==> src/rtl/datapath_seq_pkg.sv <==
// Shared types and constants for the datapath instruction sequencer.
// DATAPATH_SEQ_ILLEGAL_EN adds a sticky HALT state for undefined encodings.
package datapath_seq_pkg;

    localparam int unsigned OPC_HI = 15;
    localparam int unsigned OPC_LO = 13;
    localparam int unsigned OP_HI  = 12;
    localparam int unsigned OP_LO  = 11;
    localparam int unsigned RN_HI  = 10;
    localparam int unsigned RN_LO  = 8;
    localparam int unsigned RD_HI  = 7;
    localparam int unsigned RD_LO  = 5;
    localparam int unsigned SH_HI  = 4;
    localparam int unsigned SH_LO  = 3;
    localparam int unsigned RM_HI  = 2;
    localparam int unsigned RM_LO  = 0;

    localparam logic [2:0] OPC_MOV = 3'b110;
    localparam logic [2:0] OPC_ALU = 3'b101;

    localparam logic [1:0] MOV_IMM = 2'b10;
    localparam logic [1:0] MOV_REG = 2'b00;
    localparam logic [1:0] OP_ADD  = 2'b00;
    localparam logic [1:0] OP_CMP  = 2'b01;
    localparam logic [1:0] OP_AND  = 2'b10;
    localparam logic [1:0] OP_MVN  = 2'b11;

    localparam logic [1:0] ALU_ADD  = 2'b00;
    localparam logic [1:0] ALU_SUB  = 2'b01;
    localparam logic [1:0] ALU_AND  = 2'b10;
    localparam logic [1:0] ALU_NOTB = 2'b11;

    typedef enum logic [2:0] {
        S_WAIT   = 3'd0,
        S_DECODE = 3'd1,
        S_WR_IMM = 3'd2,
        S_GET_A  = 3'd3,
        S_GET_B  = 3'd4,
        S_EXEC   = 3'd5,
`ifdef DATAPATH_SEQ_ILLEGAL_EN
        S_WR_REG = 3'd6,
        S_HALT   = 3'd7
`else
        S_WR_REG = 3'd6
`endif
    } state_e;

    typedef enum logic [2:0] {
        K_UNDEF   = 3'd0,
        K_MOV_IMM = 3'd1,
        K_MOV_REG = 3'd2,
        K_ADD     = 3'd3,
        K_CMP     = 3'd4,
        K_AND     = 3'd5,
        K_MVN     = 3'd6
    } kind_e;

    typedef struct packed {
        logic       w;
        logic [2:0] readnum;
        logic [2:0] writenum;
        logic       write;
        logic       vsel;
        logic       loada;
        logic       loadb;
        logic       loadc;
        logic       loads;
        logic       asel;
        logic       bsel;
        logic [1:0] shift;
        logic [1:0] aluop;
    } ctrl_t;

    // Map opcode/op fields onto an instruction class; anything unlisted is undefined.
    function automatic kind_e classify(input logic [2:0] opc, input logic [1:0] op);
        kind_e k;
        k = K_UNDEF;
        if (opc == OPC_MOV) begin
            if (op == MOV_IMM)      k = K_MOV_IMM;
            else if (op == MOV_REG) k = K_MOV_REG;
        end else if (opc == OPC_ALU) begin
            case (op)
                OP_ADD:  k = K_ADD;
                OP_CMP:  k = K_CMP;
                OP_AND:  k = K_AND;
                default: k = K_MVN;
            endcase
        end
        return k;
    endfunction

endpackage

==> src/rtl/datapath_seq_dec.sv <==
// Moore control decoder: maps sequencer state plus latched instruction onto
// the datapath control vector and the sign-extended immediate.
module datapath_seq_dec
    import datapath_seq_pkg::*;
#(
    parameter int unsigned DW    = 16,
    parameter int unsigned IMM_W = 8
) (
    input  state_e          state_i,
    input  logic [DW-1:0]   ir_i,
    output ctrl_t           ctrl_o,
    output logic [DW-1:0]   imm_o
);

    kind_e      kind;
    logic [2:0] rn;
    logic [2:0] rd;
    logic [2:0] rm;
    logic [1:0] sh;
    logic [1:0] op;

    assign kind  = classify(ir_i[OPC_HI:OPC_LO], ir_i[OP_HI:OP_LO]);
    assign rn    = ir_i[RN_HI:RN_LO];
    assign rd    = ir_i[RD_HI:RD_LO];
    assign rm    = ir_i[RM_HI:RM_LO];
    assign sh    = ir_i[SH_HI:SH_LO];
    assign op    = ir_i[OP_HI:OP_LO];
    assign imm_o = {{(DW-IMM_W){ir_i[IMM_W-1]}}, ir_i[IMM_W-1:0]};

    always_comb begin
        ctrl_o = '0;
        case (state_i)
            S_WAIT: ctrl_o.w = 1'b1;
            S_WR_IMM: begin
                ctrl_o.writenum = rn;
                ctrl_o.vsel     = 1'b1;
                ctrl_o.write    = 1'b1;
            end
            S_GET_A: begin
                ctrl_o.readnum = rn;
                ctrl_o.loada   = 1'b1;
            end
            S_GET_B: begin
                ctrl_o.readnum = rm;
                ctrl_o.loadb   = 1'b1;
            end
            S_EXEC: begin
                ctrl_o.shift = sh;
                case (kind)
                    K_MOV_REG: begin
                        ctrl_o.asel  = 1'b1;
                        ctrl_o.aluop = ALU_ADD;
                        ctrl_o.loadc = 1'b1;
                    end
                    K_MVN: begin
                        ctrl_o.asel  = 1'b1;
                        ctrl_o.aluop = ALU_NOTB;
                        ctrl_o.loadc = 1'b1;
                    end
                    K_ADD, K_AND: begin
                        ctrl_o.aluop = op;
                        ctrl_o.loadc = 1'b1;
                    end
                    K_CMP: begin
                        ctrl_o.aluop = ALU_SUB;
                        ctrl_o.loads = 1'b1;
                    end
                    default: ;
                endcase
            end
            S_WR_REG: begin
                ctrl_o.writenum = rd;
                ctrl_o.write    = 1'b1;
            end
            default: ;
        endcase
    end

endmodule

==> src/rtl/datapath_seq.sv <==
// Instruction sequencer for the register-file/ALU datapath: one instruction per start.
// Define DATAPATH_SEQ_ILLEGAL_EN to add a sticky err output and HALT on undefined encodings.
module datapath_seq
    import datapath_seq_pkg::*;
#(
    parameter int unsigned IMM_W = 8,
    parameter int unsigned DW    = 16
) (
    input  logic          clk,
    input  logic          reset,
    input  logic          s,
    input  logic [DW-1:0] instr,
    output logic          w,
    output logic [2:0]    readnum,
    output logic [2:0]    writenum,
    output logic          write,
    output logic          vsel,
    output logic          loada,
    output logic          loadb,
    output logic          loadc,
    output logic          loads,
    output logic          asel,
    output logic          bsel,
    output logic [1:0]    shift,
    output logic [1:0]    ALUop,
`ifdef DATAPATH_SEQ_ILLEGAL_EN
    output logic          err,
`endif
    output logic [DW-1:0] imm_out
);

    state_e        state_q, state_d;
    logic [DW-1:0] ir_q, ir_d;
    kind_e         kind;
    ctrl_t         ctrl;

    assign kind = classify(ir_q[OPC_HI:OPC_LO], ir_q[OP_HI:OP_LO]);

`ifdef DATAPATH_SEQ_ILLEGAL_EN
    logic err_q, err_d;
    assign err = err_q;
`endif

    always_ff @(posedge clk or posedge reset) begin
        if (reset) begin
            state_q <= S_WAIT;
            ir_q    <= '0;
`ifdef DATAPATH_SEQ_ILLEGAL_EN
            err_q   <= 1'b0;
`endif
        end else begin
            state_q <= state_d;
            ir_q    <= ir_d;
`ifdef DATAPATH_SEQ_ILLEGAL_EN
            err_q   <= err_d;
`endif
        end
    end

    always_comb begin
        state_d = state_q;
        ir_d    = ir_q;
`ifdef DATAPATH_SEQ_ILLEGAL_EN
        err_d   = err_q;
`endif
        case (state_q)
            S_WAIT: begin
                if (s) begin
                    ir_d    = instr;
                    state_d = S_DECODE;
                end
            end
            S_DECODE: begin
                case (kind)
                    K_MOV_IMM:               state_d = S_WR_IMM;
                    K_MOV_REG, K_MVN:        state_d = S_GET_B;
                    K_ADD, K_CMP, K_AND:     state_d = S_GET_A;
                    default: begin
`ifdef DATAPATH_SEQ_ILLEGAL_EN
                        err_d   = 1'b1;
                        state_d = S_HALT;
`else
                        state_d = S_WAIT;
`endif
                    end
                endcase
            end
            S_WR_IMM: state_d = S_WAIT;
            S_GET_A:  state_d = S_GET_B;
            S_GET_B:  state_d = S_EXEC;
            // CMP only updates status, so it skips the register write-back.
            S_EXEC:   state_d = (kind == K_CMP) ? S_WAIT : S_WR_REG;
            S_WR_REG: state_d = S_WAIT;
`ifdef DATAPATH_SEQ_ILLEGAL_EN
            S_HALT:   state_d = S_HALT;
`endif
            default:  state_d = S_WAIT;
        endcase
    end

    datapath_seq_dec #(
        .DW    (DW),
        .IMM_W (IMM_W)
    ) u_dec (
        .state_i (state_q),
        .ir_i    (ir_q),
        .ctrl_o  (ctrl),
        .imm_o   (imm_out)
    );

    assign w        = ctrl.w;
    assign readnum  = ctrl.readnum;
    assign writenum = ctrl.writenum;
    assign write    = ctrl.write;
    assign vsel     = ctrl.vsel;
    assign loada    = ctrl.loada;
    assign loadb    = ctrl.loadb;
    assign loadc    = ctrl.loadc;
    assign loads    = ctrl.loads;
    assign asel     = ctrl.asel;
    assign bsel     = ctrl.bsel;
    assign shift    = ctrl.shift;
    assign ALUop    = ctrl.aluop;

endmodule
==> config.mk <==
export PLATFORM = ihp-sg13g2
export DESIGN_NAME = datapath_seq
export DESIGN_NICKNAME = d
export VERILOG_FILES = /design/src/rtl/datapath_seq_pkg.sv /design/src/rtl/datapath_seq_dec.sv /design/src/rtl/datapath_seq.sv
export SDC_FILE = /design/constraint.sdc
export NUM_CORES = 1
export LEC_CHECK = 0
export ABC_AREA = 1
export BUFFER_PORTS_ARGS = -buffer_cell sg13g2_buf_4
export CAP_MARGIN = 20
export CORE_ASPECT_RATIO = 0.9
export CORE_MARGIN = 24
export CORE_UTILIZATION = 40
export DETAILED_ROUTE_END_ITERATION = 10
export GPL_TIMING_DRIVEN = 1
export PLACE_DENSITY_LB_ADDON = 0.15
export SLEW_MARGIN = 20
export SYNTH_ARGS = -nofsm -noshare
export SYNTH_HDL_FRONTEND = slang
export SYNTH_SLANG_ARGS = --single-unit
==> constraint.sdc <==
create_clock -name clk -period 2.1 [get_ports clk]
set_input_delay 0.21 -clock clk [delete_from_list [all_inputs] [get_ports clk]]
set_output_delay 0.21 -clock clk [all_outputs]
set_load 0.05 [all_outputs]
# [Yosys cells after proc, flatten, opt, wreduce, memory -nomap -nowiden]
# Cells that the tools add are included.
# Widths: inputs -> output; s select.
[totals] regBits=19 latch_bits=0 ramBits=0 romBits=0 in_bits=19 out_inout_bits=35 elab_cells=47 n_memories=0
[op_classes] n_addsub=0 mul=0 n_div=0 magnitude_cmp=0 eq_ne=17 shifts=0 n_mux=21 n_bitwise=0 reduce_logical=7
[ops] cell="$eq 3x3->1 const B" count=8
[ops] cell="$mux 3" count=6
[ops] cell="$pmux 3 s3" count=2
[ops] cell="$pmux 3 s5" count=1
[ops] cell="$eq 3x2->1 const B" count=4
[ops] cell="$pmux 4 s2" count=1
[ops] cell="$mux 1" count=7
[ops] cell="$eq 3x1->1 const B" count=2
[ops] cell="$pmux 2 s3" count=1
[ops] cell="$pmux 3 s2" count=1
[ops] cell="$mux 4" count=1
[ops] cell="$reduce_or 2->1" count=2
[ops] cell="$reduce_or 4->1" count=1
[ops] cell="$logic_not 3->1" count=1
[ops] cell="$reduce_or 3->1" count=1
[ops] cell="$eq 2x1->1 const B" count=1
[ops] cell="$eq 2x2->1 const B" count=1
[ops] cell="$logic_not 2->1" count=1
[ops] cell="$mux 2" count=1
[ops] cell="$ne 2x2->1 const B" count=1
[ops] cell="$reduce_and 2->1" count=1

# [Logic depth before layout (Yosys ltp)]
# Gate-level depths: netlist of the first run.
[logic_depth] ltp_word=8 depth_mapped=7 mapped_depth_nobuf=6

# [Modules after synthesis]
# From an unflattened synthesis of the first run, not the netlist that was laid out.
[hier_totals] cells_unflattened=140 hier_area_um2=2037.5
[modules_own_cells] mod="datapath_seq" instances=1 cells_each=72 area_each_um2=1509.5 seq_area_each_um2=930.8
[modules_own_cells] mod="datapath_seq_dec" instances=1 cells_each=68 area_each_um2=528.0 seq_area_each_um2=0.0

# [Worst setup path after synthesis of the first run]
# Ideal clock, no wire load.
[synth_path] kind="register -> output" startpoint="reg state_q[1]" endpoint="out writenum[0]" arrival_time_ps=1223 required_time_ps=1890 slack_ps=667 stages_incl_launch_ff=5 n_path_buf=0 path_cell_list="dfrbpq_1 > inv_1 > nor2_1 > nand2_1 > o21ai_1"
[synth_via] elab_chain_len=2
[synth_lines] item="start, declared" line_no="datapath_seq.sv:32" text="state_e state_q, state_d;"
[synth_lines] item="start signal, assigned" line_no="datapath_seq.sv:52" text="state_q <= state_d;"
[synth_lines] item="$eq 3x3->1 or $eq 3x2->1 (tied branches)" line_no="datapath_seq_dec.sv:32" text="case (state_i)"
[synth_lines] item="$pmux 4 s2 (*)" line_no="datapath_seq_dec.sv:32"
[synth_lines] item="end, declared" line_no="datapath_seq.sv:15" text="output logic [2:0] writenum,"
# Mark *: on every way between the ends. The rest lies on a longest branch, timed or not.

# [Final worst setup path of the first run]
[layout_path] startpoint="reg state_q[2]" endpoint="out ALUop[0]"
[layout_via] elab_chain_len=2
[layout_lines] item="$eq 3x3->1" line_no="datapath_seq_dec.sv:32"
[layout_lines] item="$mux 4" line_no="datapath_seq_dec.sv:32"
[layout_lines] item="end, declared" line_no="datapath_seq.sv:25" text="output logic [1:0] ALUop,"
# No other way between the ends.

==> results of run 1 <==
[critical path, cell delays in order, from the launching register on]
cell	delay, ns
sg13g2_dfrbpq_1	0.25
sg13g2_inv_1	0.08
sg13g2_nor3_2	0.15
sg13g2_inv_1	0.15
sg13g2_nor4_1	0.15
sg13g2_buf_4	0.18
[final timing paths]
kind	startpoint	to	slack [ns]	depth (start not counted)
worst max-delay path	state_q[2]	ALUop[0]	0.76	5
max in group asynchronous	reset	state_q[2]	1.25	4
worst max register to register	state_q[0]	ir_q[14]	0.90	9
min in group asynchronous	reset	ir_q[6]	0.34	2
worst min-delay path	instr[7]	ir_q[7]	0.19	3
worst min register to register	ir_q[10]	ir_q[10]	0.31	2
[through the flow]
stage,setup WS (ns),util [%]
after floorplan,0.6670,-
after global placement,0.9721,58.09
after detailed placement,0.9181,58.09
after CTS,0.7469,59.84
after global routing,0.6312,59.84
final,0.7599,59.84
[cells by family after synthesis]
group	Yosys count	synth area share, %
flops	19	47.46
compound gates	24	11.19
buf+inv	46	17.21
simple gates	57	23.77
other cells	1	0.3700
[cell type report]
| type | count | area share, % |
|---|---|---|
| sequential | 19 | 35.02 |
| inverter | 26 | 5.392 |
| tie | 1 | 0.2730 |
| multi-input combinational | 81 | 25.80 |
| clock buffer | 5 | 2.730 |
| timing repair buffer | 60 | 30.58 |
| clock inverter | 1 | 0.2048 |
[where the power goes]
part / internal (mW) / switching [mW]
Clock: 0.0888 / 0.0802
Sequential: 0.719 / 0.0878
Combinational: 0.322 / 0.621
Total: 1.13 / 0.789
[sequential cells by signal (all words and copies together), names as in the netlist]
register,count
ir_q,16
state_q,3
[routing by layer]
layer / part of all wire, % / vias to the layer above
Metal1: - / 550
Metal2: 58 / 402
Metal3: 41 / 15
Metal4: 1.4 / 0
Metal5: 0 / -
[Yosys cell counts]
cell / count
sg13g2_nand2_1: 26
sg13g2_nand2_2: 1
sg13g2_nor2b_1: 3
sg13g2_tielo: 1
sg13g2_buf_8: 3
sg13g2_inv_1: 25
sg13g2_buf_1: 17
sg13g2_a22oi_1: 1
sg13g2_nor2_1: 12
sg13g2_dfrbpq_1: 19
sg13g2_o21ai_1: 13
sg13g2_nand4_1: 1
sg13g2_nor3_1: 2
sg13g2_inv_2: 1
sg13g2_a21oi_1: 10
sg13g2_nand3_1: 7
sg13g2_nor3_2: 1
sg13g2_nor4_1: 1
sg13g2_nor2_2: 3
==> results.md, run 1 <==
Logic synthesis:
- The number of standard cells after synthesis is roughly 150.
- The synthesis warning total is 1.
- The average cell area after synthesis is ~13 um2.
- The count of distinct cell types in the synthesized netlist is 19.
- By area the synthesized netlist is led by sg13g2_dfrbpq_1, sg13g2_nand2_1, sg13g2_inv_1.
- The synthesized netlist net count is 166.
- After synthesis, the largest area contributor takes up a little under half of total cell area.
- The cell area after technology mapping is between 1500 and 2000 um2.
- The synthesized design contains 19 register bits.
- The proportion of synthesized chip area in sequential cells is between 40% and 50%.
- The library cell with the largest summed area after synthesis is sg13g2_dfrbpq_1.

Placed design:
- After detailed placement, the total cell area comes to roughly 2600 um2.
- The estimated wirelength of the detail-placed design is about 4000 um.
- In this run, placement finished with an instance count of between 150 and 200.
- The placer's final routability congestion estimate is around 0.54.
- The number of buffer cells added on primary ports is between 50 and 60.

Timing:
- Measured against its own limit, the worst slew margin works out to between 80% and 90%.
- The number of setup violations in the final report is 0.
- For the pin with the worst max-slew slack, the measured transition is about 0.27 ns.
- The setup clock skew after layout is 0.002322 ns.
- The final hold violation count came to 0.
- The final cycle utilization of the critical path is a little under two thirds.
- The shortest clock period the worst path allows after layout is roughly 1.3 ns.
- Setup repair after global routing left no endpoint under its margin.
- The number of max-fanout violations in the final report is 0.
- The highest achievable clock rate is roughly 750 MHz.
- Hold is met by 0.1899 ns.
- Summed over all failing endpoints, the final setup total negative slack is 0 ns.
- The final number of max-transition violations is 0.

Flow run:
- The max-capacitance violation count is 0.

Cells and area:
- For this run, the post-layout net count is between 200 and 250.
- In the layout the commonest cells are sg13g2_buf_4, sg13g2_inv_1, sg13g2_nand2_1, sg13g2_dfrbpq_1, sg13g2_o21ai_1.
- Summing all multi-input logic gate instances after layout gives about 690 um2.
- The finished cells cover around 2700 um2.
- The post-layout instance count excluding filler cells is ~190.
- Leaving out fill and tap cells, the most frequent cell in the layout is sg13g2_buf_4.
- The filler cells instantiated in the layout total around 250.
- The layout cell share with drive strength beyond 1 is 32.64%.
- In the final layout, flip-flops and latches occupy just over 900 um2.
- The number of antenna cells inserted is 0.
- The area growth from synthesis to layout is 35.52%.

Detailed routing:
- In the routed layout, each cell is associated on average with a via count of 5.010.
- The sum of routed wire segments on Metal2 is around 2600 um.
- The DRC marker count from the first detailed-route iteration is 45.
- Wire segments on Metal4 add up to between 60 and 70 um in the final route.
- The overall via count from detail_route is between 900 and 1000.
- The detailed-route wire length per cell is 23.31 um.
- The first TritonRoute pass finished after 4 iterations.
- The number of routed nets with antenna violations is 0.
- Wires add up to around 4500 um.
- The routed design uses around 1800 um of Metal3 wire.
- In the routed design, unresolved DRC markers number 0.

Critical path:
- The element type at the critical path end is a primary output.
- STA classifies the critical path startpoint as a flop.
- At the worst endpoint, the required time is approximately 1.9 ns.
- Data arrives at the worst endpoint at roughly 1.1 ns.
- The worst setup path is of the reg -> out kind.
- Along the worst path, the maximum fanout reaches 6.

Power and ir drop:
- For this design the ratio of total power to cell area is about 720 nW/um2.
- The leakage power total is 129.4 nW.
- Across the VDD grid, the largest voltage drop is roughly 0.011 V.
- The completed layout was analyzed and its total power is between 1.5 and 2 mW.

Floorplanning:
- During I/O placement, the number of pins put on the boundary was 54.
- The area of the die is approximately 14000 um2.
- The initial utilization of the core area, before any placement, comes to between 40% and 50%.
- The placeable core region is ~4400 um2.
- The site row count is 16.
- The die boundary width is around 120 um.
- The die height is 114.4 um.
- The design received a total of 0 well taps at floorplan.

CTS:
- The number of sinks handled by clock tree synthesis is 19.
- TritonCTS built the clock tree.
- The clock-pin slew of the registers on the worst-case setup and hold paths is ~0.040 ns.
- Once the clock tree was built, the resizer swapped 0 gates to a different size.
- Buffers inserted to repair hold after CTS numbered 0.
- Counting the buffers created by CTS gives 5.
- The cell sitting at the root of the clock tree is a sg13g2_buf_4.
- The number of post-CTS setup repair buffers is 0.
- The clock passes through at most 2 buffers.
- The clock latency on the worst-skew pair is 0.19 ns.
- The H-tree was split into 2 levels.

Global route:
- The Metal2 global-route usage is a little over an eighth.
- The global routing stage identified its most utilized layer as Metal2.
- The total global routing overflow is 0.
- In the global route stage, Metal3 resource usage came out at around 6.8%.
- The initial antenna violation count is 0.
- The via count of the first global-routing pass is just over 1000.
- The first global-routing pass estimated ~7000 um of wire.
- Entering global routing, the biggest net connects 9 pins.
- Global routing used 4.814% of the available tracks across all layers.
- The fraction of Metal4 tracks used by global routing is 0%.

Status:
- The flow ran to the end, and the final reports show no timing, DRC or antenna violations.

Hold path:
- The class of the tightest hold or removal check is in -> reg.
Power figures use the tool's default switching activity.
==> inputs of run 2 (changes only) <==
- ABC_AREA: 1 -> 0
- clock period: 2.1 -> 1.08 ns (I/O delays scaled with it)
==> run 2 against run 1 <==
Net effect:
- the flow now finishes with violations (negative setup slack)
- via count is 4.3% higher
- synthesized cell count down 20%
- final cell count decreased by 5.7%
- worst setup slack worse by 0.78 ns
- critical endpoint is now loadc
- clock power rose by 110%
- synthesized area fell by 0.93%
- hold slack got worse by 0.084 ns
- critical path type unchanged
- largest cell class is now non-clock buffers
- sequential power is 110% higher
- critical path depth unchanged
==> results.md, run 2 <==
Timing:
- The final number of max-transition violations is 0.
- Across the routed clock network, the largest skew measured is between 0.002 and 0.0025 ns.
- The worst hold margin is around 0.11 ns.
- In the finished design, the share of the clock period the worst path needs comes to 102.0%.
- Setup slack on the critical path of the routed design comes to -0.02145 ns.
- Setup violations remaining at the end of the flow were counted as 3.
- Setup repair after global routing could not meet its margin everywhere.
- Static timing analysis puts the maximum clock frequency at just over 900 MHz.
- The number of max-fanout violations in the final report is 0.
- The final hold violation count is 0.
- In this run the tightest slew margin relative to its limit is around 90%.
- Counting I/O delays and the setup requirement, the final critical path takes approximately 1.1 ns.
- The worst-margin pin slew is 0.2408 ns.

Critical path:
- The peak fanout along the critical path is 3.
- STA classifies the critical path startpoint as a flop.
- The origin of the critical flop-to-flop path is ir_q[13].
- The worst register-to-register path has a setup slack of approximately 0.060 ns.
- The number of cell instances on the worst register-to-register path is 5.
- The data required time of the worst path is ~0.97 ns.
- The category of the most critical setup path is reg -> out.
- The element type at the critical path end is a primary output.
- In this run the critical register-to-register path is captured at state_q[2].
- The data arrival time at the worst-slack endpoint is between 0.9 and 1 ns.

Placed design:
- The area after detailed placement is ~2600 um2.
- Summed over all nets, the half-perimeter wirelength after detailed placement is 3925 um.
- The placer's final routability congestion estimate is 0.5424.
- Buffers placed on the I/O ports in this run total 52.

Floorplanning:
- The site row count is 16.
- The die height is approximately 110 um.
- During tapcell insertion the tool placed 0 well taps.
- The floorplan step set the die width to ~120 um.
- The core region is 4442 um2.
- The area of the die is 13860 um2.
- The starting density of the core is a little over two fifths.
- The total I/O pin count is 54.

Power and ir drop:
- Of the total power, registers draw between 40% and 50%.
- The fraction of power consumed by the clock network is under 10%.
- The internal power consumption is roughly 2.5 mW.
- The leakage power total is 118.6 nW.
- The worst-case IR drop observed on VDD is 0.007012 V.
- The share of total power consumed by net switching is between 30 and 40%.
- The power share of the combinational group is 51.1%.
- Power spread over the standard cell area amounts to ~1400 nW/um2.
- The net switching power figure is around 1.6 mW.

CTS:
- The TritonCTS clock tree is built.
- The total number of H-tree levels is 2.
- No sink is reached through more buffers than the 2 on the longest clock path.
- The number of clock buffers inserted by TritonCTS is 5.
- The clock reaches the later pin of the worst-skew pair after 0.19 ns.
- The cell at the root of the clock tree is sg13g2_buf_4.
- The clock-pin slew of the registers on the worst-case setup and hold paths is roughly 0.040 ns.
- The clock drives 19 sinks.

Detailed routing:
- The overall via count from detail_route is 1009.
- After detailed routing, no signal wire sits above Metal4.
- The DRC marker count from the first detailed-route iteration is 67.
- The detailed-route wire length per cell is approximately 27 um.
- The sum of routed wire segments on Metal2 is about 2400 um.
- The Metal4 wire length is between 40 and 50 um.
- The mean number of vias per cell is 5.544.
- The final layout contains routed wiring with a total length of 4891 um.
- Once detail routing completed, the nets flagged for antenna violations numbered 0.
- The post-detailed-route DRC marker count is 0.
- The length of routed Metal3 wiring is around 2500 um.
- The first detailed-routing pass ran for 4 iterations.

Logic synthesis:
- A synthesized cell averages ~16 um2.
- The proportion of synthesized chip area in sequential cells is around 48%.
- The synthesis warning total is 1.
- Synthesis produced a netlist whose cell count is about 120.
- The most common cell in the synthesized netlist is sg13g2_dfrbpq_1.
- After synthesis, the cell types taking the most area are sg13g2_dfrbpq_1, sg13g2_mux2_1, sg13g2_buf_1.
- The portion of synthesized cell area occupied by the leading cell type is 47.90%.
- When the netlist entered floorplanning its net count stood at 137.
- In the synthesized netlist the dominant register cell turns out to be sg13g2_dfrbpq_1.
- By count the netlist is led by sg13g2_dfrbpq_1, sg13g2_buf_1, sg13g2_inv_1, sg13g2_mux2_1, sg13g2_nand2_1.
- The number of flip-flops and latches in the synthesized netlist is 19.
- The netlist uses 25 different library cells.
- The cell area after technology mapping is about 1900 um2.
- The library cell with the largest summed area after synthesis is sg13g2_dfrbpq_1.

Cells and area:
- The register area is between 900 and 1000 um2.
- In the final design database the tool counted 200 nets.
- The largest registers in the layout are ir_q (16), state_q (3).
- The multi-input combinational cells in the finished layout cover a total of approximately 840 um2.
- After filler insertion, the fill cell instance count of the layout stands at roughly 230.
- The post-route netlist has a little under half of its cells at a drive strength greater than 1.
- From synthesis to final layout, the design area changed by 49.95%.
- 0 antenna diodes ended up in the layout.
- More flip-flops sit in one register than any other, and that register is ir_q.
- Leaving out fill and tap cells, the most frequent cell in the layout is sg13g2_buf_4.
- The total non-filler cell area in the finished layout is just under 3000 um2.
- The register with the most flip-flops in the layout has 16 of them.
- In the layout the commonest cells are sg13g2_buf_4, sg13g2_buf_1, sg13g2_dfrbpq_1, sg13g2_inv_1, sg13g2_mux2_1.

Global route:
- The global-route wire length before repair is 7329 um.
- The combined global-route utilization of all metal layers is approximately 4.9%.
- The total global routing overflow is 0.
- The maximum number of pins on one net before global-route repair is 9.
- The via count of the first global-routing pass is 1034.
- The initial antenna violation count came to 0.

Flow run:
- The max-capacitance violation count is 0.

Status:
- The flow ran to the end, but the final reports show violations.
- The final reports fail on negative setup slack.

Hold path:
- The hold path startpoint is s.
- The class of the tightest hold or removal check is in -> reg.
- Counting instances, the worst hold path has a depth of 3.
- The worst min-delay path endpoint is state_q[0].
==> run 2: cell types whose count changed after synthesis, sizes merged, moves of 4 or more <==
cell	previous run	this run
nand3	7	3
o21ai	13	3
inv	26	11
and2	0	6
mux2	0	16
nand2	27	10
nor2	15	4
==> run 2: cells by family (layout without fill, tap and decap cells) <==
| family | count (synthesis) | after routing | synth area share, % |
|---|---|---|---|
| other | 1 | 1 | 0.3735 |
| buffers and inverters | 31 | 95 | 11.49 |
| and+or+nand+nor | 35 | 35 | 16.25 |
| DFF | 19 | 19 | 47.90 |
| AOI/OAI and AO/OA | 16 | 16 | 8.491 |
| muxes | 16 | 16 | 15.50 |
==> run 2: through the flow <==
step                      util (%)  std cells  total power, mW  setup TNS (ns)  worst slack [ns]
final                        65.60        182            4.188        -0.04334          -0.02145
after global routing         65.60        182            4.396         -0.2378          -0.07850
after CTS                    63.07        172            4.137        -0.01062          -0.01062
after detailed placement     58.82        159            3.695               0           0.06426
after global placement       58.82        159            3.654               0            0.1461
after floorplan                  -        118            3.074         -0.6493          -0.06564
==> run 2: worst max path at each step <==
stage / slack [ns] / from / end / cells after the start
5_1_grt: -0.08 / ir_q[13] / loadc / 5
3_3_place_gp: 0.15 / ir_q[13] / loads / 5
2_1_floorplan: -0.07 / state_q[0] / ir_q[7] / 4
4_1_cts: -0.01 / ir_q[13] / loadc / 5
3_5_place_dp: 0.06 / ir_q[13] / loads / 5
6_report: -0.02 / ir_q[13] / loadc / 5
==> run 2: critical path, stage by stage (launching register included) <==
cell and delay [ns]:
sg13g2_dfrbpq_2 0.20, sg13g2_nor2b_2 0.14, sg13g2_and3_1 0.15, sg13g2_o21ai_1 0.12
sg13g2_a21oi_2 0.10, sg13g2_buf_8 0.10
==> run 2: power groups by stage <==
stage	combinational, mW	sequential [mW]	clock, mW
floorplan	1.47	1.61	0
global placement	1.97	1.69	0
detailed placement	2.00	1.70	0
CTS	2.08	1.69	0.366
global route	2.27	1.73	0.392
finish	2.14	1.69	0.360
==> run 2: layer usage <==
metal,vias up,track usage [%]
Metal1,521,-
Metal2,474,11.31
Metal3,14,8.567
Metal4,0,0
Metal5,-,0
==> run 2: cell type report <==
cell class | count | share of cell area, %
timing repair buffer | 76 | 33.19
sequential | 19 | 32.25
tie | 1 | 0.2491
multi-input combinational | 67 | 28.89
clock inverter | 1 | 0.1868
inverter | 11 | 2.242
clock buffer | 7 | 2.989
==> run 2: repair_timing <==
item / in CTS / in global routing
hold buffers: 0 / 0
setup endpoints to repair: 8 / 11
pin swaps: 3 / 7
setup buffers: 5 / 11
gates resized for setup: 13 / 5
==> inputs of run 3 (changes only) <==
- PLACE_DENSITY: unset -> 0.72
- PLACE_DENSITY_LB_ADDON: 0.15 -> unset
==> run 3 against run 2 <==
Net effect:
- the flow now finishes without violations
- clock power is 4% lower
- first-iteration DRC count increased by 36%
- sequential share of layout area down 0.076 points
- critical path type unchanged
- core utilization up 0.41 points
- maximum frequency rose by 2.3%
- global-route usage increased by 0.15 points
- critical path depth is the same
==> results.md, run 3 (synthesis results as in run 2) <==
Timing:
- Of the available clock period, the critical path in the final layout requires 99.68%.
- The final number of max-transition violations is 0.
- Subtracting the final worst setup slack from the clock period gives 1.076 ns.
- The final hold violation count was 0.
- The number of max-fanout violations in the final report is 0.
- Setup violations remaining at the end of the flow were counted as 0.
- The worst path meets setup with approximately 0.0035 ns of slack.
- The highest achievable clock rate is approximately 930 MHz.
- After routing, the total negative slack on setup checks comes to 0 ns.
- The setup clock skew after layout is 0.005469 ns.
- The worst-margin pin slew is about 0.21 ns.
- Setup repair after global routing could not meet its margin everywhere.
- In this run the tightest slew margin relative to its limit is about nine tenths.

Detailed routing:
- The first detailed-routing pass ran for 4 iterations.
- The detailed router finished its first iteration with around 90 violations.
- The total wirelength of the detailed-routed design is between 4000 and 5000 um.
- The mean number of vias per cell is approximately 5.4.
- The sum of routed wire segments on Metal2 is 2854 um.
- Dividing the detail-routed wire length by the instance count gives around 27 um.
- After detailed routing, the Metal4 layer carries roughly 110 um of wire.
- The post-detailed-route DRC marker count is 0.
- The overall via count from detail_route is between 900 and 1000.
- After detailed routing, the Metal3 layer carries a little under 2000 um of wire.
- The number of routed nets with antenna violations is 0.

Critical path:
- The startpoint kind of the worst setup timing path is a flop.
- The critical path in this run is classified as reg -> out.
- The element type at the critical path end is a primary output.
- In this run the critical register-to-register path is captured at state_q[2].
- The origin of the critical flop-to-flop path is ir_q[13].
- The number of cell instances on the worst register-to-register path is 6.
- In this run the worst path has a maximum fanout of 3.
- Data on the critical path arrives at its endpoint at about 0.97 ns.
- The data required time of the worst path is about 0.97 ns.
- The setup check on the worst reg-to-reg path leaves a slack of roughly 0.050 ns.

Cells and area:
- The number of nets at the end of the flow is around 200.
- The area growth from synthesis to layout is 50.89%.
- In the layout the commonest cells are sg13g2_buf_4, sg13g2_buf_1, sg13g2_dfrbpq_1, sg13g2_mux2_1, sg13g2_inv_1.
- Counting flops per register, the top entry is ir_q.
- The commonest non-fill, non-tap cell in the layout is sg13g2_buf_4.
- The largest registers in the layout are ir_q (16), state_q (3).
- The register area is around 940 um2.
- The register with the most flip-flops in the layout has 16 of them.
- The filler cells instantiated in the layout total around 230.
- The layout cell share with drive strength beyond 1 is between 40 and 50%.
- In the final layout, the multi-input gates occupy 841.9 um2.
- The number of antenna diodes in the final layout is 0.

Power and ir drop:
- The maximum vdd drop is a little under 0.007 V.
- For this design the static power due to leakage is between 100 and 150 nW.
- In this run the power density over the cells is about 1400 nW/um2.

CTS:
- Counting along the longest clock path gives a buffer depth of 2.
- For the worst-skew pair, the clock arrives at the later sink with an insertion delay of about 0.19 ns.
- Clock tree synthesis selected as its root buffer the cell sg13g2_buf_4.
- The total number of H-tree levels is 2.
- The number of sinks handled by clock tree synthesis is 19.
- Clock tree synthesis inserted a total of 5 buffers.
- TritonCTS built the clock tree.
- After clock tree synthesis, the clock-pin slew on the worst setup and hold paths is about 0.040 ns.

Floorplanning:
- The die height is around 110 um.
- The area of the die is roughly 14000 um2.
- The placeable core region is about 4400 um2.
- Pin placement for this block handled 54 I/O pins.
- In this run the core area contains 16 standard-cell rows.
- Across the placement rows, the number of tap cells is 0.
- For this configuration, the core starts out at a cell density of 43.75%.
- The die is 121.5 um wide.

Global route:
- Across every metal layer, demand over resource in global routing totals under 10%.
- The initial antenna violation count was 0.
- Entering global routing, the biggest net connects 9 pins.
- The via count of the first global-routing pass is between 1000 and 1500.
- The first global-routing pass estimated 7257 um of wire.
- For this run the aggregate overflow at the end of global routing stands at 0.

Hold path:
- The worst min-delay path endpoint is ir_q[8].
- The path class of the tightest hold or removal check is in -> reg.
- The hold path startpoint is instr[8].
- Along the worst hold path, the cell count comes to 2.

Status:
- The flow ran to the end, and the final reports show no timing, DRC or antenna violations.

Placed design:
- The placer's final routability congestion estimate is 0.5624.
- Once detailed placement completed, the half-perimeter wirelength came to approximately 4000 um.
- Prior to clock tree synthesis, the placed netlist has a worst setup slack of approximately 0.1 ns.
- The number of buffer cells added on primary ports is 52.

Flow run:
- The tool flagged a number of max-cap violations equal to 0.
run 3: area by class of cell:
class	instances	area share, %
clock inverters	1	0.1856
inverters	11	2.166
repair buffers	77	33.79
multi-input cells	67	28.71
clock buffers	6	2.723
tie cells	1	0.2475
flip-flops and latches	19	32.18
run 3: critical path, stage by stage, from the launching register on:
cell and delay (ns):
sg13g2_dfrbpq_2 0.19, sg13g2_nor2b_2 0.13, sg13g2_and3_1 0.13, sg13g2_o21ai_1 0.12, sg13g2_a21oi_2 0.10, sg13g2_buf_8 0.10
run 3: report_power, final:
group / switching (mW) / total, mW / internal, mW
clock: 0.163 / 0.346 / 0.183
sequential: 0.237 / 1.69 / 1.45
combinational: 1.25 / 2.18 / 0.934
total: 1.65 / 4.21 / 2.57
run 3: worst max path at each step:
stage / slack, ns / to / depth (start not counted) / from
5_1_grt: -0.05 / loadc / 5 / ir_q[13]
3_5_place_dp: 0.1 / loadc / 5 / ir_q[13]
2_1_floorplan: -0.07 / ir_q[7] / 4 / state_q[0]
3_3_place_gp: 0.16 / loads / 5 / ir_q[13]
6_report: 0.004 / loadc / 5 / ir_q[13]
4_1_cts: 0.002 / loadc / 4 / ir_q[12]
run 3: what timing repair did:
item,in CTS,in global routing
setup buffers,5,11
gates resized for setup,13,8
endpoints found under the setup margin,8,11
pin swaps,2,9
hold buffers,0,0
run 3: routing by layer:
| layer | track usage (%) | share of wire [%] |
|---|---|---|
| Metal3 | 7.192 | 40 |
| Metal4 | 0 | 2.2 |
| Metal2 | 13.81 | 58 |
| Metal5 | 0 | 0 |
run 3: metrics by stage:
step / util, % / total power, mW / std cells / cell area, um2 / hold WS [ns]
4_1_cts: 63.28 / 4.146 / 171 / 2811 / 0.1028
3_3_place_gp: 59.19 / 3.680 / 159 / 2629 / 0.2993
6_report: 66.01 / 4.215 / 182 / 2932 / 0.1061
5_1_grt: 66.01 / 4.428 / 182 / 2932 / 0.08972
2_1_floorplan: - / 3.074 / 118 / 1956 / 0.2203
3_5_place_dp: 59.19 / 3.725 / 159 / 2629 / 0.3059
